**config.mk**
```make
export PLATFORM = ihp-sg13g2
export DESIGN_NAME = apb_rr_master_arb_flat
export DESIGN_NICKNAME = d
export VERILOG_FILES = /design/src/rtl/apb_rr_master_arb_if.sv /design/src/rtl/apb_rr_master_arb.sv /design/src/flat_wrapper.sv
export SDC_FILE = /design/constraint.sdc
export NUM_CORES = 1
export LEC_CHECK = 0
export BUFFER_PORTS_ARGS = -buffer_cell sg13g2_buf_4
export CORE_MARGIN = 20
export CORE_UTILIZATION = 30
export DETAILED_ROUTE_END_ITERATION = 8
export PLACE_DENSITY = 0.64
export SLEW_MARGIN = 20
export SYNTH_ARGS = -nofsm -noshare
export SYNTH_HDL_FRONTEND = slang
export SYNTH_SLANG_ARGS = --single-unit
```
**constraint.sdc**
```tcl
create_clock -name pclk_i -period 2.9 [get_ports pclk_i]
set_input_delay 0.725 -clock pclk_i [delete_from_list [all_inputs] [get_ports pclk_i]]
set_output_delay 0.725 -clock pclk_i [all_outputs]
set_load 0.03 [all_outputs]
```
**src/rtl/apb_rr_master_arb_if.sv**
```systemverilog
// rtl/apb_rr_master_arb_if.sv - requester and APB signal bundle for the round-robin APB master arbiter
// The master modport is the arbiter's view; the slave modport is the view of the requesters and the APB slave.
interface apb_rr_master_arb_if #(
    parameter int NUM_REQ = 3,
    parameter int ADDR_W  = 32,
    parameter int DATA_W  = 32
);
    localparam int STRB_W = DATA_W / 8;

    logic [NUM_REQ-1:0]        req_i;
    logic [NUM_REQ*ADDR_W-1:0] req_addr_i;
    logic [NUM_REQ*DATA_W-1:0] req_wdata_i;
    logic [NUM_REQ-1:0]        req_write_i;
    logic [NUM_REQ*STRB_W-1:0] req_strb_i;
    logic [NUM_REQ-1:0]        gnt_o;
    logic [NUM_REQ-1:0]        done_o;
    logic [DATA_W-1:0]         rdata_o;
    logic                      err_o;

    logic [ADDR_W-1:0]         paddr_o;
    logic [DATA_W-1:0]         pwdata_o;
    logic                      pwrite_o;
    logic                      psel_o;
    logic                      penable_o;
    logic [STRB_W-1:0]         pstrb_o;
    logic [DATA_W-1:0]         prdata_i;
    logic                      pready_i;
    logic                      pslverr_i;

    modport master (
        input  req_i, req_addr_i, req_wdata_i, req_write_i, req_strb_i,
        output gnt_o, done_o, rdata_o, err_o,
        output paddr_o, pwdata_o, pwrite_o, psel_o, penable_o, pstrb_o,
        input  prdata_i, pready_i, pslverr_i
    );

    modport slave (
        output req_i, req_addr_i, req_wdata_i, req_write_i, req_strb_i,
        input  gnt_o, done_o, rdata_o, err_o,
        input  paddr_o, pwdata_o, pwrite_o, psel_o, penable_o, pstrb_o,
        output prdata_i, pready_i, pslverr_i
    );
endinterface

```
**src/rtl/apb_rr_master_arb.sv**
```systemverilog
// rtl/apb_rr_master_arb.sv - round-robin arbiter sharing one APB master port among NUM_REQ requesters
// Sequences IDLE/SETUP/ACCESS, latches the winner's payload at grant, and optionally times out stuck slaves.
module apb_rr_master_arb #(
    parameter int NUM_REQ        = 3,
    parameter int ADDR_W         = 32,
    parameter int DATA_W         = 32,
    parameter int TIMEOUT_CYCLES = 256
) (
    input  logic                 pclk_i,
    input  logic                 preset_i,
    apb_rr_master_arb_if.master  bus
);
    localparam int STRB_W = DATA_W / 8;
    localparam int IDX_W  = $clog2(NUM_REQ);
    localparam int CNT_W  = (TIMEOUT_CYCLES > 2) ? $clog2(TIMEOUT_CYCLES) : 1;

    localparam logic [IDX_W:0]   NREQ      = (IDX_W+1)'(NUM_REQ);
    localparam logic [IDX_W-1:0] LAST_IDX  = IDX_W'(NUM_REQ - 1);
    localparam logic [CNT_W-1:0] WDOG_LAST = CNT_W'(TIMEOUT_CYCLES - 1);

    typedef enum logic [1:0] {
        S_IDLE,
        S_SETUP,
        S_ACCESS
    } state_t;

    state_t             state;
    logic [IDX_W-1:0]   ptr;
    logic [IDX_W-1:0]   owner;
    logic [CNT_W-1:0]   wdog;

    logic [2*NUM_REQ-1:0] req_dbl;
    logic [NUM_REQ-1:0]   req_rot;
    logic [IDX_W-1:0]     off;
    logic [IDX_W:0]       sum;
    logic [IDX_W-1:0]     pick;
    logic                 any_req;
    logic [IDX_W-1:0]     nxt_ptr;

    logic [ADDR_W-1:0]    sel_addr;
    logic [DATA_W-1:0]    sel_wdata;
    logic                 sel_write;
    logic [STRB_W-1:0]    sel_strb;

    // Rotate the request vector so the pointer sits at bit 0; the lowest set bit is the winner's offset.
    always_comb begin
        req_dbl = {bus.req_i, bus.req_i};
        req_rot = req_dbl[ptr +: NUM_REQ];
        any_req = |bus.req_i;
        off     = '0;
        for (int i = NUM_REQ - 1; i >= 0; i--) begin
            if (req_rot[i]) begin
                off = IDX_W'(i);
            end
        end
        sum  = {1'b0, ptr} + {1'b0, off};
        pick = (sum >= NREQ) ? IDX_W'(sum - NREQ) : sum[IDX_W-1:0];
    end

    always_comb begin
        sel_addr  = '0;
        sel_wdata = '0;
        sel_write = 1'b0;
        sel_strb  = '0;
        for (int k = 0; k < NUM_REQ; k++) begin
            if (pick == IDX_W'(k)) begin
                sel_addr  = bus.req_addr_i[k*ADDR_W +: ADDR_W];
                sel_wdata = bus.req_wdata_i[k*DATA_W +: DATA_W];
                sel_write = bus.req_write_i[k];
                sel_strb  = bus.req_strb_i[k*STRB_W +: STRB_W];
            end
        end
    end

    assign nxt_ptr = (owner == LAST_IDX) ? '0 : owner + 1'b1;

    always_ff @(posedge pclk_i) begin
        if (preset_i) begin
            state         <= S_IDLE;
            ptr           <= '0;
            owner         <= '0;
            wdog          <= '0;
            bus.gnt_o     <= '0;
            bus.done_o    <= '0;
            bus.rdata_o   <= '0;
            bus.err_o     <= 1'b0;
            bus.paddr_o   <= '0;
            bus.pwdata_o  <= '0;
            bus.pwrite_o  <= 1'b0;
            bus.psel_o    <= 1'b0;
            bus.penable_o <= 1'b0;
            bus.pstrb_o   <= '0;
        end else begin
            bus.done_o <= '0;
            case (state)
                S_IDLE: begin
                    if (any_req) begin
                        owner         <= pick;
                        bus.gnt_o     <= {{(NUM_REQ-1){1'b0}}, 1'b1} << pick;
                        bus.paddr_o   <= sel_addr;
                        bus.pwdata_o  <= sel_wdata;
                        bus.pwrite_o  <= sel_write;
                        bus.pstrb_o   <= sel_write ? sel_strb : '0;
                        bus.psel_o    <= 1'b1;
                        bus.penable_o <= 1'b0;
                        state         <= S_SETUP;
                    end
                end
                S_SETUP: begin
                    bus.penable_o <= 1'b1;
                    wdog          <= '0;
                    state         <= S_ACCESS;
                end
                S_ACCESS: begin
                    // A real response and a watchdog expiry share the same teardown of the APB port.
                    if (bus.pready_i || (TIMEOUT_CYCLES != 0 && wdog == WDOG_LAST)) begin
                        bus.done_o    <= bus.gnt_o;
                        bus.gnt_o     <= '0;
                        bus.psel_o    <= 1'b0;
                        bus.penable_o <= 1'b0;
                        bus.paddr_o   <= '0;
                        bus.pwdata_o  <= '0;
                        bus.pwrite_o  <= 1'b0;
                        bus.pstrb_o   <= '0;
                        ptr           <= nxt_ptr;
                        state         <= S_IDLE;
                        if (bus.pready_i) begin
                            bus.err_o <= bus.pslverr_i;
                            if (!bus.pwrite_o) begin
                                bus.rdata_o <= bus.prdata_i;
                            end
                        end else begin
                            bus.err_o   <= 1'b1;
                            bus.rdata_o <= '0;
                        end
                    end else begin
                        wdog <= wdog + 1'b1;
                    end
                end
                default: begin
                    state <= S_IDLE;
                end
            endcase
        end
    end
endmodule

```
**src/flat_wrapper.sv**
```systemverilog
// flat-port wrapper written by rule: the top's interface ports become plain ports
module apb_rr_master_arb_flat 
#(
    parameter int NUM_REQ        = 3,
    parameter int ADDR_W         = 32,
    parameter int DATA_W         = 32,
    parameter int TIMEOUT_CYCLES = 256
)
  (pclk_i, preset_i, bus_req_i, bus_req_addr_i, bus_req_wdata_i, bus_req_write_i, bus_req_strb_i, bus_gnt_o, bus_done_o, bus_rdata_o, bus_err_o, bus_paddr_o, bus_pwdata_o, bus_pwrite_o, bus_psel_o, bus_penable_o, bus_pstrb_o, bus_prdata_i, bus_pready_i, bus_pslverr_i);
  apb_rr_master_arb_if #(.NUM_REQ(NUM_REQ), .ADDR_W(ADDR_W), .DATA_W(DATA_W)) bus_i ();
  input  logic pclk_i;
  input  logic preset_i;
  input wire logic [$bits(bus_i.req_i)-1:0] bus_req_i;
  input wire logic [$bits(bus_i.req_addr_i)-1:0] bus_req_addr_i;
  input wire logic [$bits(bus_i.req_wdata_i)-1:0] bus_req_wdata_i;
  input wire logic [$bits(bus_i.req_write_i)-1:0] bus_req_write_i;
  input wire logic [$bits(bus_i.req_strb_i)-1:0] bus_req_strb_i;
  output wire logic [$bits(bus_i.gnt_o)-1:0] bus_gnt_o;
  output wire logic [$bits(bus_i.done_o)-1:0] bus_done_o;
  output wire logic [$bits(bus_i.rdata_o)-1:0] bus_rdata_o;
  output wire logic [$bits(bus_i.err_o)-1:0] bus_err_o;
  output wire logic [$bits(bus_i.paddr_o)-1:0] bus_paddr_o;
  output wire logic [$bits(bus_i.pwdata_o)-1:0] bus_pwdata_o;
  output wire logic [$bits(bus_i.pwrite_o)-1:0] bus_pwrite_o;
  output wire logic [$bits(bus_i.psel_o)-1:0] bus_psel_o;
  output wire logic [$bits(bus_i.penable_o)-1:0] bus_penable_o;
  output wire logic [$bits(bus_i.pstrb_o)-1:0] bus_pstrb_o;
  input wire logic [$bits(bus_i.prdata_i)-1:0] bus_prdata_i;
  input wire logic [$bits(bus_i.pready_i)-1:0] bus_pready_i;
  input wire logic [$bits(bus_i.pslverr_i)-1:0] bus_pslverr_i;
  assign bus_i.req_i = bus_req_i;
  assign bus_i.req_addr_i = bus_req_addr_i;
  assign bus_i.req_wdata_i = bus_req_wdata_i;
  assign bus_i.req_write_i = bus_req_write_i;
  assign bus_i.req_strb_i = bus_req_strb_i;
  assign bus_gnt_o = bus_i.gnt_o;
  assign bus_done_o = bus_i.done_o;
  assign bus_rdata_o = bus_i.rdata_o;
  assign bus_err_o = bus_i.err_o;
  assign bus_paddr_o = bus_i.paddr_o;
  assign bus_pwdata_o = bus_i.pwdata_o;
  assign bus_pwrite_o = bus_i.pwrite_o;
  assign bus_psel_o = bus_i.psel_o;
  assign bus_penable_o = bus_i.penable_o;
  assign bus_pstrb_o = bus_i.pstrb_o;
  assign bus_i.prdata_i = bus_prdata_i;
  assign bus_i.pready_i = bus_pready_i;
  assign bus_i.pslverr_i = bus_pslverr_i;
  apb_rr_master_arb #(.NUM_REQ(NUM_REQ), .ADDR_W(ADDR_W), .DATA_W(DATA_W), .TIMEOUT_CYCLES(TIMEOUT_CYCLES)) u_core (.pclk_i(pclk_i), .preset_i(preset_i), .bus(bus_i));
endmodule
```
**ihp-sg13g2_excerpts/config.mk**
```make
# Excerpt of ihp-sg13g2/config.mk
# A value set with ?= is a default, which the design's own settings replace.
export DONT_USE_CELLS += \
sg13g2_lgcp_1 \
sg13g2_sighold \
sg13g2_slgcp_1 \
sg13g2_dfrbp_2
export IO_PLACER_V ?= Metal2
export IO_PLACER_H ?= Metal3
export CORE_MARGIN ?= 17.5
export PLACE_DENSITY ?= 0.65
export MIN_ROUTING_LAYER    ?= Metal2
export MAX_ROUTING_LAYER    ?= Metal5
```
**ihp-sg13g2_excerpts/tech.lef**
```lef
# Excerpt of ihp-sg13g2/lef/sg13g2_tech.lef
LAYER Metal2
  TYPE ROUTING ;
  DIRECTION VERTICAL ;
  PITCH 0.48 ;
  WIDTH 0.20 ;
END Metal2
LAYER Metal3
  TYPE ROUTING ;
  DIRECTION HORIZONTAL ;
  PITCH 0.42 ;
  WIDTH 0.20 ;
END Metal3
LAYER Metal4
  TYPE ROUTING ;
  DIRECTION VERTICAL ;
  PITCH 0.48 ;
  WIDTH 0.20 ;
END Metal4
LAYER Metal5
  TYPE ROUTING ;
  DIRECTION HORIZONTAL ;
  PITCH 0.42 ;
  WIDTH 0.20 ;
END Metal5
# Excerpt of ihp-sg13g2/lef/sg13g2_stdcell.lef
SITE CoreSite
  CLASS CORE ;
  SIZE 0.48 BY 3.78 ;
END CoreSite
```
**ihp-sg13g2_excerpts/setRC.tcl**
```tcl
# Excerpt of ihp-sg13g2/setRC.tcl
# kohm/um and pF/um, for estimates until the routed wires are extracted.
set_layer_rc -layer Metal2 -resistance 2.53519E-03 -capacitance 1.69121E-04
set_layer_rc -layer Metal3 -resistance 1.54329E-03 -capacitance 1.82832E-04
set_layer_rc -layer Metal4 -resistance 6.31424E-04 -capacitance 1.66454E-04
set_layer_rc -layer Metal5 -resistance 6.84051E-04 -capacitance 8.57431E-05
set_wire_rc -signal -resistance 2.07259E-03 -capacitance 1.73072E-04
set_wire_rc -clock -resistance 2.48603E-03 -capacitance 1.44812E-04
```
**ihp-sg13g2_excerpts/cells.lib**
```liberty
/* An excerpt, not the whole library; the values are those that the flow read. Cells: for some kinds
   of gate, the type with the most instances after synthesis (run 1). It also covers part of the
   worst setup path after layout (run 1). Some of that path's arcs have their delay table, in full.
   Other cells, attributes and tables are omitted. */
/* ihp-sg13g2/lib/sg13g2_stdcell_typ_1p20V_25C.lib */
library (sg13g2_stdcell_typ_1p20V_25C) {
  delay_model : table_lookup;
  capacitive_load_unit (1,pf);
  leakage_power_unit : "1pW";
  time_unit : "1ns";
  voltage_unit : "1V";
  nom_temperature : 25;
  nom_voltage : 1.2;
  operating_conditions (sg13g2_stdcell_typ_1p20V_25C) {
    process : 1;
    temperature : 25;
    voltage : 1.2;
  }
  lu_table_template (TIMING_DELAY_7x7ds1) {
    variable_1 : input_net_transition;
    variable_2 : total_output_net_capacitance;
  }
  cell (sg13g2_a21oi_1) {
    area : 9.072;
    cell_leakage_power : 114.477;
    pin (Y) {
      direction : "output";
      function : "!((A1*A2)+B1)";
      max_capacitance : 0.3;
      timing () {
        related_pin : "A1";
        timing_sense : negative_unate;
        timing_type : combinational;
        cell_fall (TIMING_DELAY_7x7ds1) {
          index_1 ("0.0186, 0.0966, 0.174, 0.3294, 0.6408, 1.263, 2.5074");
          index_2 ("0.001, 0.0234, 0.039, 0.0648, 0.108, 0.18, 0.3");
          values ( \
            "0.0394872, 0.134277, 0.198303, 0.303911, 0.480465, 0.77393, 1.26324", \
            "0.0686326, 0.176287, 0.240891, 0.346468, 0.522885, 0.816986, 1.30587", \
            "0.0868663, 0.213236, 0.281434, 0.38842, 0.564757, 0.85844, 1.34795", \
            "0.112125, 0.271752, 0.351187, 0.467424, 0.647851, 0.941855, 1.43065", \
            "0.147382, 0.359059, 0.459309, 0.598676, 0.801644, 1.10879, 1.59943", \
            "0.194549, 0.483526, 0.615471, 0.796653, 1.04631, 1.40214, 1.92879", \
            "0.256659, 0.649864, 0.832757, 1.07519, 1.40579, 1.85542, 2.48437" \
          );
        }
      }
    }
    pin (A1) {
      direction : "input";
      capacitance : 0.00301392;
    }
    pin (A2) {
      direction : "input";
      capacitance : 0.00304949;
    }
    pin (B1) {
      direction : "input";
      capacitance : 0.00287829;
    }
  }
  cell (sg13g2_buf_4) {
    area : 14.5152;
    pin (X) {
      direction : "output";
      function : "A";
      max_capacitance : 1.2;
      timing () {
        related_pin : "A";
        timing_sense : positive_unate;
        timing_type : combinational;
        cell_rise (TIMING_DELAY_7x7ds1) {
          index_1 ("0.0186, 0.0966, 0.174, 0.3294, 0.6408, 1.263, 2.5074");
          index_2 ("0.001, 0.0936, 0.156, 0.2592, 0.432, 0.72, 1.2");
          values ( \
            "0.0708627, 0.146472, 0.190494, 0.262318, 0.382614, 0.582578, 0.915767", \
            "0.112562, 0.189354, 0.233147, 0.305124, 0.425221, 0.625319, 0.958699", \
            "0.142069, 0.221334, 0.264958, 0.336668, 0.456993, 0.657009, 0.989728", \
            "0.186016, 0.270647, 0.313167, 0.384914, 0.504516, 0.704125, 1.03711", \
            "0.250398, 0.343617, 0.387176, 0.458528, 0.576566, 0.774763, 1.10751", \
            "0.343592, 0.452729, 0.497676, 0.567669, 0.685707, 0.882699, 1.21466", \
            "0.476174, 0.609273, 0.659483, 0.731131, 0.84833, 1.04444, 1.3752" \
          );
        }
      }
    }
    pin (A) {
      direction : "input";
      capacitance : 0.00370215;
    }
  }
  cell (sg13g2_dfrbpq_1) {
    area : 48.9888;
    cell_leakage_power : 510.516;
    pin (Q) {
      direction : "output";
      function : "IQ";
      max_capacitance : 0.3;
    }
    pin (CLK) {
      direction : "input";
      capacitance : 0.00276968;
    }
    pin (D) {
      direction : "input";
      capacitance : 0.00141962;
    }
    pin (RESET_B) {
      direction : "input";
      capacitance : 0.00508666;
    }
    ff (IQ,IQN) {
      clear : "RESET_B'";
      clocked_on : "CLK";
      next_state : "D";
    }
  }
  cell (sg13g2_nand2_1) {
    area : 7.2576;
    cell_leakage_power : 81.2456;
    pin (Y) {
      direction : "output";
      function : "!(A*B)";
      max_capacitance : 0.3;
    }
    pin (A) {
      direction : "input";
      capacitance : 0.00288593;
    }
    pin (B) {
      direction : "input";
      capacitance : 0.00297812;
    }
  }
  cell (sg13g2_o21ai_1) {
    area : 9.072;
    pin (Y) {
      direction : "output";
      function : "!((A1+A2)*B1)";
      max_capacitance : 0.3;
      timing () {
        related_pin : "A2";
        timing_sense : negative_unate;
        timing_type : combinational;
        cell_rise (TIMING_DELAY_7x7ds1) {
          index_1 ("0.0186, 0.0966, 0.174, 0.3294, 0.6408, 1.263, 2.5074");
          index_2 ("0.001, 0.0234, 0.039, 0.0648, 0.108, 0.18, 0.3");
          values ( \
            "0.0584838, 0.216364, 0.323736, 0.501108, 0.797254, 1.29094, 2.11355", \
            "0.0878974, 0.251992, 0.359716, 0.537206, 0.834034, 1.32767, 2.1505", \
            "0.108542, 0.286795, 0.394957, 0.572486, 0.869307, 1.3633, 2.186", \
            "0.138326, 0.351492, 0.466028, 0.646014, 0.942668, 1.43697, 2.25916", \
            "0.182284, 0.454787, 0.590403, 0.787454, 1.09313, 1.58775, 2.4096", \
            "0.246029, 0.602823, 0.773941, 1.01491, 1.36082, 1.8818, 2.7062", \
            "0.341258, 0.812032, 1.03885, 1.34698, 1.78162, 2.39048, 3.28783" \
          );
        }
      }
    }
    pin (A1) {
      direction : "input";
      capacitance : 0.00337155;
    }
    pin (A2) {
      direction : "input";
      capacitance : 0.0033406;
    }
    pin (B1) {
      direction : "input";
      capacitance : 0.00320963;
    }
  }
}
```
; ---- After elaboration in Yosys (flattened, before gate mapping)
; Index checks and enable logic that the tools add are counted.
[totals]
inputBits = 246
reg_bits = 124
[classes]
bitwise_logic = 2
shift = 2
muxes = 44
n_reduce_logical = 15
addsub = 4
n_eq_ne = 10
magnitude_cmp = 1
[ops]
columns = op, n
row1 = $mux 32, 11
row2 = $pmux 32 s2, 2
row3 = $mux 4, 6
row4 = $pmux 8 s2, 1
row5 = $mux 2, 7
row6 = $reduce_and 3->1, 3
row7 = $add 8x1->8 const B, 1
row8 = $eq 8x8->1 const B, 1
row9 = $mux 1, 8
row10 = $mux 8, 1
row11 = $pmux 4 s2, 1
row12 = $reduce_and 2->1, 4
row13 = $eq 2x2->1 const B, 3
row14 = $mux 3, 2
row15 = $pmux 2 s3, 1
row16 = $pmux 3 s2, 1
row17 = $reduce_or 3->1, 2
row18 = $shiftx 6x3->3, 1
row19 = $eq 2x1->1 const B, 2
row20 = $logic_not 2->1, 2
row21 = $ne 2x1->1 const B, 2
row22 = $ne 2x2->1 const B, 2
row23 = $pmux 1 s2, 2
row24 = $reduce_bool 2->1, 2
row25 = other kinds (9), 10

; ---- Logic depth before layout (Yosys ltp)
; Gate-level depths: netlist (run 1).
[logic_depth]
ltp_word = 14
mapped_depth = 9
depth_no_buf = 5

; ---- Worst setup path before layout (run 1)
; No wires, ideal clock.
[synth_timing]
path_kind = input-to-reg
from = input bus_req_i[2]
to = register, netlist name u_core.bus.pstrb_o[0]
setup_ps = 139
stages = 8
path_buffers = 3
arrival_ps = 1488
path_slack_ps = 1273
path_cell_list = buf_4 > or3_1 > and2_1 > buf_8 > a21oi_2 > buf_8 > nand2_1 > a221oi_1
[synth_between]
elab_chain_len = 14
word_cells_on_any_way = 23
classes_between = add/sub (2) / order compare (1) / eq/ne (3) / shift (1) / mux (13) / reduce/logical (3)
[synth_lines]
columns = element, line
row1 = start: declaration, flat_wrapper.sv:13  ; input wire logic [$bits(bus_i.req_i)-1:0] bus_req_i;
row2 = $shiftx 6x3->3, apb_rr_master_arb.sv:48  ; req_rot = req_dbl[ptr +: NUM_REQ];
row3 = $mux 2 (3 in a row), apb_rr_master_arb.sv:52  ; if (req_rot[i]) begin
row4 = $add 2x2->3, apb_rr_master_arb.sv:56  ; sum = {1'b0, ptr} + {1'b0, off};
row5 = $ge 3x2->1 / $sub 2x2->2 (equally long branches), apb_rr_master_arb.sv:57  ; pick = (sum >= NREQ) ? IDX_W'(sum - NREQ) : sum[IDX_W-1:0];
row6 = $mux 2, apb_rr_master_arb.sv:57
row7 = $logic_not 2->1, apb_rr_master_arb.sv:66  ; if (pick == IDX_W'(k)) begin
row8 = $mux 4 / $mux 1 (equally long branches) (3 in a row), apb_rr_master_arb.sv:66
row9 = $mux 4, apb_rr_master_arb.sv:103  ; bus.pstrb_o <= sel_write ? sel_strb : '0;
row10 = $mux 4, apb_rr_master_arb.sv:97  ; if (any_req) begin
row11 = $pmux 4 s2, apb_rr_master_arb.sv:95  ; case (state)
; Parallel ways exist; a longest one is shown, timed or not. The select of a mux whose other input is x is not followed.
; A chain may end at the register's enable or synchronous reset.

; ---- Worst setup path in the final report (run 1)
[layout_timing]
from = input bus_req_i[2]
to = register, netlist name u_core.bus.paddr_o[11]
[layout_between]
elab_chain_len = 13
word_cells_on_any_way = 19
classes_between = add/sub (2) / order compare (1) / eq/ne (3) / shift (1) / mux (9) / reduce/logical (3)
[layout_lines]
columns = element, line
row1 = $shiftx 6x3->3, apb_rr_master_arb.sv:48
row2 = $mux 2 (3 in a row), apb_rr_master_arb.sv:52
row3 = $add 2x2->3, apb_rr_master_arb.sv:56
row4 = $ge 3x2->1 / $sub 2x2->2 (equally long branches), apb_rr_master_arb.sv:57
row5 = $mux 2, apb_rr_master_arb.sv:57
row6 = $logic_not 2->1, apb_rr_master_arb.sv:66
row7 = $mux 32 (3 in a row), apb_rr_master_arb.sv:66
row8 = $mux 32, apb_rr_master_arb.sv:97
row9 = $pmux 32 s2, apb_rr_master_arb.sv:95
; Parallel ways exist; a longest one is shown, timed or not. The select of a mux whose other input is x is not followed.

; ---- Cells and area after synthesis (run 1), for the excerpt's cell types
[synth_cell_usage]
columns = cell, n, area_um2
row1 = dfrbpq_1, 124, 6074.6
row2 = nand2_1, 117, 849.1
row3 = a21oi_1, 115, 1043.3
row4 = o21ai_1, 69, 626.0
row5 = buf_4, 24, 348.4
row6 = other types (26), 318, 3327.2
row7 = all cells, 767, 12268.6

; ---- Cell delays on the worst setup path of the routed design (run 1)
; With extracted wires. A load is pins plus wire; the timer also models wire resistance, so a delay can differ from the table's value at that load.
[layout_launch]
path_kind = input-to-reg
input_arrival_ns = 0.7250
[layout_arcs]
columns = cell, arc, edges, wire_delay_in_ns, input_transition_ns, fanout, load_cap_pF, cell_delay_ns
row1 = buf_4, A to X, rise to rise, 0.0003, 0.0005, 8, 0.0348, 0.0886
row2 = nor2_1, B to Y, rise to fall, 0.0003, 0.0490, 1, 0.0041, 0.0387
row3 = o21ai_1, A2 to Y, fall to rise, 0.0000, 0.0254, 8, 0.0528, 0.4211
row4 = buf_1, A to X, rise to rise, 0.0006, 0.5350, 4, 0.0169, 0.2115
row5 = buf_1, A to X, rise to rise, 0.0001, 0.0856, 7, 0.0330, 0.1708
row6 = buf_1, A to X, rise to rise, 0.0010, 0.1404, 7, 0.0368, 0.1983
row7 = a21oi_1, A1 to Y, rise to fall, 0.0009, 0.1557, 1, 0.0044, 0.1010
row8 = a221oi_1, C1 to Y, fall to rise, 0.0000, 0.0679, 1, 0.0084, 0.1343
row9 = o21ai_1, A2 to Y, rise to fall, 0.0001, 0.1697, 1, 0.0037, 0.0892
[layout_capture]
arrival_ns = 2.1820
required_ns = 3.1377
path_slack_ns = 0.9556

==> results of run 1 <==
per-stage QoR:
stage / area, sq um / hold WS, ps / total power [uW] / utilization (%)
after global placement: 18000 / 275 / 3350 / 45.4
after detailed placement: 18000 / 279 / 3350 / 45.4
final: 19500 / 283 / 5640 / 49.2
after CTS: 19500 / 286 / 5670 / 49.2
after global routing: 19500 / 295 / 5830 / 49.2
after floorplan: 13200 / 291 / 2950 / -
worst paths after layout:
| path | from | endpoint | slack [ps] | cells past startpoint |
|---|---|---|---|---|
| worst max-delay path | bus_req_i[2] | u_core.bus.paddr_o[11]$_SDFFE_PP0P_ | 960 | 9 |
| worst min-delay path | u_core.bus.paddr_o[29]$_SDFFE_PP0P_ | u_core.bus.paddr_o[29]$_SDFFE_PP0P_ | 280 | 2 |
| worst max register to register | u_core.ptr[1]$_SDFFE_PP0P_ | u_core.bus.paddr_o[18]$_SDFFE_PP0P_ | 1210 | 8 |
| worst min register to register | u_core.bus.paddr_o[29]$_SDFFE_PP0P_ | u_core.bus.paddr_o[29]$_SDFFE_PP0P_ | 280 | 2 |
sequential cells by signal (all words and copies together) (netlist names):
signal / flops
u_core.bus.penable_o: 1
u_core.bus.done_o: 3
u_core.bus.pstrb_o: 4
u_core.bus.pwrite_o: 1
u_core.ptr: 2
u_core.state: 2
u_core.bus.pwdata_o: 32
u_core.bus.gnt_o: 3
u_core.bus.err_o: 1
u_core.bus.psel_o: 1
u_core.bus.paddr_o: 32
u_core.bus.rdata_o: 32
u_core.wdog: 8
u_core.owner: 2
power groups by stage:
stage	logic, uW	registers, uW	clock network (uW)
finish	800	2530	2300
global route	867	2540	2420
CTS	805	2540	2330
detailed placement	801	2550	0
global placement	795	2550	0
floorplan	304	2650	0
per-layer routing:
layer | routed length, microns | up-vias
Metal1 | - | 3769
Metal2 | 23300 | 3375
Metal3 | 15500 | 173
Metal4 | 1250 | 4
Metal5 | 13 | -
critical path, cell delays in order:
cell      delay (ps)
buf_4             90
nor2_1            40
o21ai_1          420
buf_1            210
buf_1            170
buf_1            200
a21oi_1          100
a221oi_1         130
o21ai_1           90
logic make-up after synthesis:
family	after synthesis	share of synthesized area [%]
multiplexers	4	0.592
XOR/XNOR	1	0.118
AND/OR/NAND/NOR	219	14.7
flip-flops	124	49.5
AO/OA/AOI/OAI	270	23.4
buffers and inverters	148	11.6
other	1	0.0592
final cells by class:
cell class	count	area, sq um
timing repair buffer	449	5850
fill	2315	20100
inverter	72	392
multi-input combinational	494	4760
tie	124	900
clock inverter	4	21.8
sequential	124	6070
clock buffer	49	1500
cell usage in the layout (no fill, tap or decap), types with 2 or more instances in the layout:
cell / synthesis / layout
nor2_1: 15 / 15
tiehi: 1 / 124
buf_2: 25 / 5
o21ai_1: 69 / 69
a21oi_1: 115 / 115
mux2_1: 4 / 4
a221oi_1: 70 / 70
nand2_1: 117 / 117
nand3_1: 41 / 41
and2_1: 9 / 9
buf_1: 11 / 88
or3_1: 2 / 2
a21oi_2: 2 / 2
dfrbpq_1: 124 / 124
nor3_1: 5 / 5
nand2b_1: 10 / 10
buf_16: 0 / 16
a21o_1: 3 / 3
nor2b_1: 5 / 5
and4_1: 3 / 3
nand4_1: 3 / 3
nand3b_1: 4 / 4
inv_1: 72 / 76
a22oi_1: 11 / 11
buf_8: 16 / 33
buf_4: 24 / 356
==> flow_metrics.py, run 1 <==
metrics = {
    "status": {
        "status": "finished with violations",
        "violations": "max-fanout violations",
    },
    "floorplanning": {
        "placementRows": 52,
        "die_h_microns": 242,
        "initial_core_util_pct": 31.0,
        "fp.dieArea_sq_um": 58700,
        "taps": 0,
        "core_area_sq_um": 39600,
        "chipWidth_microns": 242,
        "io_pins": 356,
    },
    "drt": {
        "wl_per_cell_microns": 30.4,
        "via_per_inst": 5.56,
        "drt_iter0_drc": 469,
        "drc_errors": 0,
        "num_vias": 7321,
        "first_pass_iters": 4,
        "wirelength_microns": 40000,
        "final_antenna_net_count": 0,
    },
    "pwr": {
        "p_leak_uw": 1.41,
        "swShare_pct": 20.2,
        "p_clk_share_pct": 40.9,
        "ir_worst_vdd_uv": 7960,
        "seqPwrFrac_pct": 45.0,
        "comb_power_share_pct": 14.2,
        "power.density_nw_per_um2": 289,
        "p_sw_uw": 1140,
        "internal_power_uw": 4500,
    },
    "clock_network": {
        "clk_pin_slew_ps": 20,
        "cts_hold_buf": 0,
        "cts_buffers": 49,
        "clk_path_buf_depth": 3,
        "clock-sinks": 124,
        "clk_latency_ps": 370,
        "htreeDepth": 5,
        "cts_tree": "built",
        "cts_setup_buffers": 0,
        "post_cts_resized": 0,
        "cts_root_buf": "buf_8",
    },
    "logic_synthesis": {
        "synth.largest_area_cell": "dfrbpq_1",
        "synthFlopType": "dfrbpq_1",
        "yosys_warnings": 1,
        "ys_top_cells_by_area": "dfrbpq_1 (50%), a21oi_1 (8.5%), a221oi_1 (8.3%)",
        "ys_seq_elements": 124,
        "synthTopCellsByCount": "dfrbpq_1 (124), nand2_1 (117), a21oi_1 (115), inv_1 (72), a221oi_1 (70)",
        "seq_area_frac_synth_pct": 49.5,
        "synth_area_sq_um": 12300,
        "synth_cell_types": 31,
        "synth.most_common_cell": "dfrbpq_1",
        "synth_top_area_share_pct": 49.5,
        "synthCells": 767,
        "synth_area_per_cell_sq_um": 16.0,
    },
    "placement": {
        "gp_congestion": 0.603,
        "dpl_worst_slack_ps": 618,
        "place.port_buffers": 355,
        "place_inst": 1263,
        "post-dp-hpwl_microns": 33700,
    },
    "timing": {
        "worst_slack_ps": 956,
        "drv_fanout": 1,
        "hold_viol_final": 0,
        "worst_pin_slew_ps": 535,
        "post-route-period-util_pct": 67.0,
        "finalClockSkew_ps": 9.71,
        "tns_ps": 0,
        "setup_viol": 0,
        "max_freq_mhz": 514,
        "maxSlewHeadroom_pct": 78.7,
        "maxSlewViolCount": 0,
        "period_minus_slack_ps": 1940,
        "rsz0062_at_grt": "false",
    },
    "cells_and_area": {
        "finalNetCount": 1560,
        "drive_gt1_share_pct": 31.5,
        "n_antenna_cell": 0,
        "layoutNonFillerInstCount": 1316,
        "syn_to_final_growth_pct": 59.0,
    },
    "global_routing": {
        "use_metal3_pct": 12.4,
        "grt_pass1_wl_microns": 57300,
        "top_usage_layer": "Metal2",
        "use_metal4_pct": 0.0224,
        "grt_antenna_before_repair": 0,
        "metal2_usage_pct": 24.0,
        "grt_max_degree": 17,
        "grt_pass1_vias": 7436,
        "grt_util_all_layers_pct": 8.79,
        "grt_overflow_total": 0,
    },
    "setup_path": {
        "start_kind": "input port",
        "cp_max_fo": 8,
        "crit_arrival_ps": 2180,
        "worstPathRequired_ps": 3140,
        "crit_path_end_kind": "register",
        "worst-setup-path-type": "input port to register",
    },
    "worst_hold_path": {
        "hold_class": "register to register",
    },
    "run": {
        "maxCapViolations": 0,
    },
}
(Power assumes the default switching activity.)
==> run 2, diff against run 1 <==
==> constraint.sdc (replaced) <==
create_clock -name pclk_i -period 1.8 [get_ports pclk_i]
set_input_delay 0.45 -clock pclk_i [delete_from_list [all_inputs] [get_ports pclk_i]]
set_output_delay 0.45 -clock pclk_i [all_outputs]
set_load 0.03 [all_outputs]
==> run 2 against run 1 <==
- the flow still finishes with violations (max-fanout violations)
- count of clock-buffer cells in the layout unchanged
- flip-flop and latch count unchanged
- final area increased by 1.7%
- critical path depth decreased by 2
- setup slack got worse by 630 ps
- die area unchanged
- core utilization increased by 0.82 points
==> flow_metrics.py, run 2 (synthesis results as in run 1) <==
metrics = {
    "global_routing": {
        "grt_pass1_wl_microns": 58600,
        "grt_util_all_layers_pct": 9.02,
        "grt_overflow_total": 0,
        "grt_antenna_before_repair": 0,
        "grt_pass1_vias": 7743,
        "grt_max_degree": 17,
    },
    "timing": {
        "hold_viol_final": 0,
        "finalClockSkew_ps": 7.54,
        "rsz0062_at_grt": "false",
        "post-route-period-util_pct": 81.8,
        "worst_pin_slew_ps": 261,
        "period_minus_slack_ps": 1470,
        "drv_fanout": 1,
        "maxSlewHeadroom_pct": 89.6,
        "maxSlewViolCount": 0,
        "max_freq_mhz": 680,
        "setup_viol": 0,
        "tns_ps": 0,
    },
    "drt": {
        "top_layer": "Metal5",
        "wirelength_microns": 40500,
        "first_pass_iters": 4,
        "wl_metal2_microns": 23100,
        "via_per_inst": 5.50,
        "wl_per_cell_microns": 30.3,
        "drc_errors": 0,
        "num_vias": 7354,
        "drt_iter0_drc": 489,
        "final_antenna_net_count": 0,
        "metal3_length_microns": 16000,
        "dr_wl_metal4_microns": 1350,
    },
    "floorplanning": {
        "chipWidth_microns": 242,
        "die_h_microns": 242,
        "fp.dieArea_sq_um": 58700,
        "core_area_sq_um": 39600,
        "initial_core_util_pct": 31.0,
        "taps": 0,
        "placementRows": 52,
        "io_pins": 356,
    },
    "clock_network": {
        "cts_root_buf": "buf_8",
        "clk_latency_ps": 370,
        "clk_pin_slew_ps": 20,
        "cts_hold_buf": 0,
        "cts_tree": "built",
        "htreeDepth": 5,
        "post_cts_resized": 0,
        "clock-sinks": 124,
        "cts_buffers": 49,
        "cts_setup_buffers": 0,
        "clk_path_buf_depth": 3,
    },
    "setup_path": {
        "start_kind": "register",
        "crit_arrival_ps": 1700,
        "cp_cell_sequence": "and4_1, a21o_1, a221oi_1, buf_1, buf_1, nand2_1, o21ai_1",
        "slowest_stage": "buf_1",
        "cp_common_cell": "buf_1",
        "cp_max_fo": 8,
        "worstPathRequired_ps": 2030,
        "crit_path_end_kind": "register",
        "critPathMaxStageDelay_ps": 230,
        "worst-setup-path-type": "register to register",
    },
    "cells_and_area": {
        "syn_to_final_growth_pct": 61.7,
        "final_area_sq_um": 19800,
        "seqCellArea_sq_um": 6070,
        "drive_gt1_share_pct": 32.6,
        "multi_input_area_sq_um": 4760,
        "layout_common_cells": "buf_4 (361), dfrbpq_1 (124), tiehi (124)",
        "layoutNonFillerInstCount": 1336,
        "fin_util_pct": 50.1,
        "nFillCells": 2352,
        "final_common_cell": "buf_4",
        "n_antenna_cell": 0,
        "finalNetCount": 1580,
        "largest_registers": "u_core.bus.paddr_o (32), u_core.bus.pwdata_o (32), u_core.bus.rdata_o (32)",
    },
    "pwr": {
        "seqPwrFrac_pct": 44.6,
        "internal_power_uw": 7280,
        "power.density_nw_per_um2": 461,
        "p_clk_share_pct": 40.8,
        "swShare_pct": 20.4,
        "fin_total_pwr_uw": 9150,
        "ir_worst_vdd_uv": 15000,
        "comb_power_share_pct": 14.6,
        "p_sw_uw": 1870,
        "p_leak_uw": 1.39,
    },
    "worst_hold_path": {
        "hold_class": "input port to register",
    },
    "placement": {
        "place_inst": 1283,
        "gp_congestion": 0.604,
        "place.port_buffers": 355,
        "dpl_cell_area_sq_um": 18300,
        "post-dp-hpwl_microns": 34100,
    },
    "status": {
        "violations": "max-fanout violations",
        "status": "finished with violations",
    },
    "run": {
        "maxCapViolations": 0,
    },
}
==> run 2: layout make-up <==
cell class / count / share of cell area (%)
Clock buffer: 49 / 7.58
Clock inverter: 4 / 0.110
Inverter: 72 / 1.98
Multi-Input combinational cell: 494 / 24.0
Sequential cell: 124 / 30.6
Tie cell: 124 / 4.54
Timing Repair Buffer: 469 / 31.1
==> run 2: worst paths after layout <==
check | from | to | slack [ps] | cells past startpoint
worst max register to register | u_core.wdog[1]$_SDFFE_PP0P_ | u_core.bus.paddr_o[0]$_SDFFE_PP0P_ | 330 | 7
worst max-delay path | u_core.wdog[1]$_SDFFE_PP0P_ | u_core.bus.paddr_o[0]$_SDFFE_PP0P_ | 330 | 7
worst min register to register | u_core.bus.paddr_o[10]$_SDFFE_PP0P_ | u_core.bus.paddr_o[10]$_SDFFE_PP0P_ | 280 | 2
worst min-delay path | preset_i | u_core.owner[0]$_SDFFE_PP0P_ | 240 | 2
==> run 2: power by group through the flow <==
stage	clock network, uW	logic [uW]	registers, uW
CTS	3780	1340	4090
floorplan	0	490	4260
global route	3920	1440	4100
global placement	0	1330	4110
finish	3730	1330	4080
detailed placement	0	1330	4110
==> run 2: layer usage <==
metal | up-vias | global-route usage [%]
Metal4 | 4 | 0.171
Metal5 | - | 0
Metal3 | 191 | 13.2
Metal1 | 3807 | -
Metal2 | 3352 | 23.9
==> run 2: per-stage QoR <==
stage,setup slack [ps],hold slack [ps]
3_5_place_dp,154,279
4_1_cts,328,204
6_report,328,239
5_1_grt,227,218
2_1_floorplan,448,291
3_3_place_gp,176,275
==> run 2: worst max-delay path, delay by kind of cell, from the launching register on <==
kind | cells | cell delay, ps
and+or+nand+nor | 2 | 220
AOI/OAI and AO/OA | 3 | 460
DFF | 1 | 210
buffers and inverters | 2 | 440
==> run 3, diff against run 2 <==
--- a/config.mk
+++ b/config.mk
@@ -9,7 +9,7 @@
 export CORE_MARGIN = 20
 export CORE_UTILIZATION = 30
 export DETAILED_ROUTE_END_ITERATION = 8
-export PLACE_DENSITY = 0.64
+export PLACE_DENSITY = 0.66
 export SLEW_MARGIN = 20
 export SYNTH_ARGS = -nofsm -noshare
 export SYNTH_HDL_FRONTEND = slang
==> constraint.sdc (replaced) <==
create_clock -name pclk_i -period 1.3 [get_ports pclk_i]
set_input_delay 0.325 -clock pclk_i [delete_from_list [all_inputs] [get_ports pclk_i]]
set_output_delay 0.325 -clock pclk_i [all_outputs]
set_load 0.03 [all_outputs]
==> run 3 against run 2 <==
- the flow still finishes with violations (max-fanout violations)
- combinational power up 53%
- core utilization is 2.1 points higher
- power up 40%
- flip-flop and latch count unchanged
- final area is 4.1% higher
- non-clock buffer count rose by 35
- die area did not move
==> flow_metrics.py, run 3 (synthesis results as in run 1) <==
metrics = {
    "drt": {
        "num_vias": 7499,
        "wl_per_cell_microns": 30.0,
        "via_per_inst": 5.47,
        "final_antenna_net_count": 0,
        "drc_errors": 0,
        "wirelength_microns": 41100,
        "first_pass_iters": 4,
        "drt_iter0_drc": 444,
    },
    "status": {
        "status": "finished with violations",
        "violations": "max-fanout violations",
    },
    "pwr": {
        "p_clk_share_pct": 40.1,
        "ir_worst_vdd_uv": 21500,
        "power.density_nw_per_um2": 621,
        "seqPwrFrac_pct": 44.1,
        "swShare_pct": 20.2,
        "p_leak_uw": 1.36,
        "comb_power_share_pct": 15.8,
        "p_sw_uw": 2590,
        "internal_power_uw": 10200,
    },
    "timing": {
        "max_freq_mhz": 804,
        "rsz0062_at_grt": "true",
        "setup_viol": 0,
        "tns_ps": 0,
        "period_minus_slack_ps": 1240,
        "worst_pin_slew_ps": 226,
        "maxSlewViolCount": 0,
        "hold_viol_final": 0,
        "finalClockSkew_ps": 6.35,
        "holdWs_ps": 129,
        "drv_fanout": 1,
        "post-route-period-util_pct": 95.7,
        "maxSlewHeadroom_pct": 91.0,
    },
    "clock_network": {
        "htreeDepth": 5,
        "cts_root_buf": "buf_8",
        "clk_latency_ps": 370,
        "clk_pin_slew_ps": 20,
        "clock-sinks": 124,
        "cts_tree": "built",
        "clk_path_buf_depth": 3,
        "cts_buffers": 49,
        "cts_hold_buf": 0,
    },
    "placement": {
        "dpl_cell_area_sq_um": 18800,
        "gp_congestion": 0.596,
        "post-dp-hpwl_microns": 34700,
        "place.port_buffers": 355,
    },
    "setup_path": {
        "start_kind": "register",
        "crit_arrival_ps": 1470,
        "worst-setup-path-type": "register to register",
        "worstPathRequired_ps": 1530,
        "cp_max_fo": 5,
        "crit_path_end_kind": "register",
    },
    "floorplanning": {
        "placementRows": 52,
        "die_h_microns": 242,
        "io_pins": 356,
        "fp.dieArea_sq_um": 58700,
        "chipWidth_microns": 242,
        "taps": 0,
        "core_area_sq_um": 39600,
        "initial_core_util_pct": 31.0,
    },
    "global_routing": {
        "grt_overflow_total": 0,
        "grt_util_all_layers_pct": 8.97,
        "grt_antenna_before_repair": 0,
        "grt_max_degree": 17,
        "grt_pass1_wl_microns": 58300,
        "grt_pass1_vias": 7746,
    },
    "worst_hold_path": {
        "hold_class": "input port to register",
    },
    "cells_and_area": {
        "drive_gt1_share_pct": 35.9,
        "largest_registers": "u_core.bus.paddr_o (32), u_core.bus.pwdata_o (32), u_core.bus.rdata_o (32)",
        "nFillCells": 2277,
        "finalNetCount": 1615,
        "syn_to_final_growth_pct": 68.4,
        "final_area_sq_um": 20700,
        "final_common_cell": "buf_4",
        "layout_common_cells": "buf_4 (371), tiehi (124), dfrbpq_1 (118)",
        "n_antenna_cell": 0,
    },
    "run": {
        "maxCapViolations": 0,
    },
}
## run 3: stage by stage
stage | utilization (%) | cells | worst slack (ps) | total power [uW]
3_3_place_gp | 47.4 | 1304 | -164 | 7640
4_1_cts | 51.4 | 1359 | 6.39 | 12800
3_5_place_dp | 47.4 | 1304 | -191 | 7650
6_report | 52.1 | 1371 | 56.2 | 12800
5_1_grt | 52.1 | 1371 | -82.4 | 13300
2_1_floorplan | - | 890 | 73.4 | 6580
## run 3: area by class of cell
class                   instances  area (sq um)  area share [%]
repair buffers                504          6980            33.8
flip-flops and latches        124          6090            29.5
multi-input cells             494          4770            23.1
clock buffers                  49          1500            7.28
tie cells                     124           900            4.36
inverters                      72           392            1.90
clock inverters                 4          21.8           0.105
## run 3: final timing paths
kind	from	end	slack (ps)	depth (start not counted)
setup / recovery	u_core.wdog[7]$_SDFFE_PP0P_	u_core.bus.pwdata_o[16]$_SDFFE_PP0P_	60	9
hold reg to reg	u_core.bus.paddr_o[6]$_SDFFE_PP0P_	u_core.bus.paddr_o[6]$_SDFFE_PP0P_	280	2
hold / removal	preset_i	u_core.ptr[0]$_SDFFE_PP0P_	130	2
setup reg to reg	u_core.wdog[7]$_SDFFE_PP0P_	u_core.bus.pwdata_o[16]$_SDFFE_PP0P_	60	9
## run 3: power by group through the flow
stage | clock (uW) | sequential [uW] | combinational [uW]
4_1_cts | 5210 | 5660 | 1970
5_1_grt | 5420 | 5680 | 2190
2_1_floorplan | 0 | 5900 | 679
6_report | 5150 | 5650 | 2030
3_5_place_dp | 0 | 5700 | 1960
3_3_place_gp | 0 | 5690 | 1950
## run 3: timing repair
| action | in CTS | in global routing |
|---|---|---|
| endpoints found under the setup margin | 23 | 74 |
| cloned | 0 | 0 |
| pin swaps | 2 | 29 |
| resized for setup | 4 | 34 |
| setup buffers | 2 | 15 |
## run 3: routing by layer
layer	wire [microns]	up-vias	track usage (%)
Metal5	0	-	0
Metal3	15500	171	12.8
Metal4	1130	0	0.0745
Metal1	-	3870	-
Metal2	24400	3458	24.2
## run 3: critical path, stage by stage, from the launching register on
cell	delay, ps
dfrbpq_2	190
and4_1	120
a21o_1	170
a221oi_1	170
buf_1	110
buf_2	90
buf_1	80
buf_1	70
nand2_2	50
o21ai_1	40
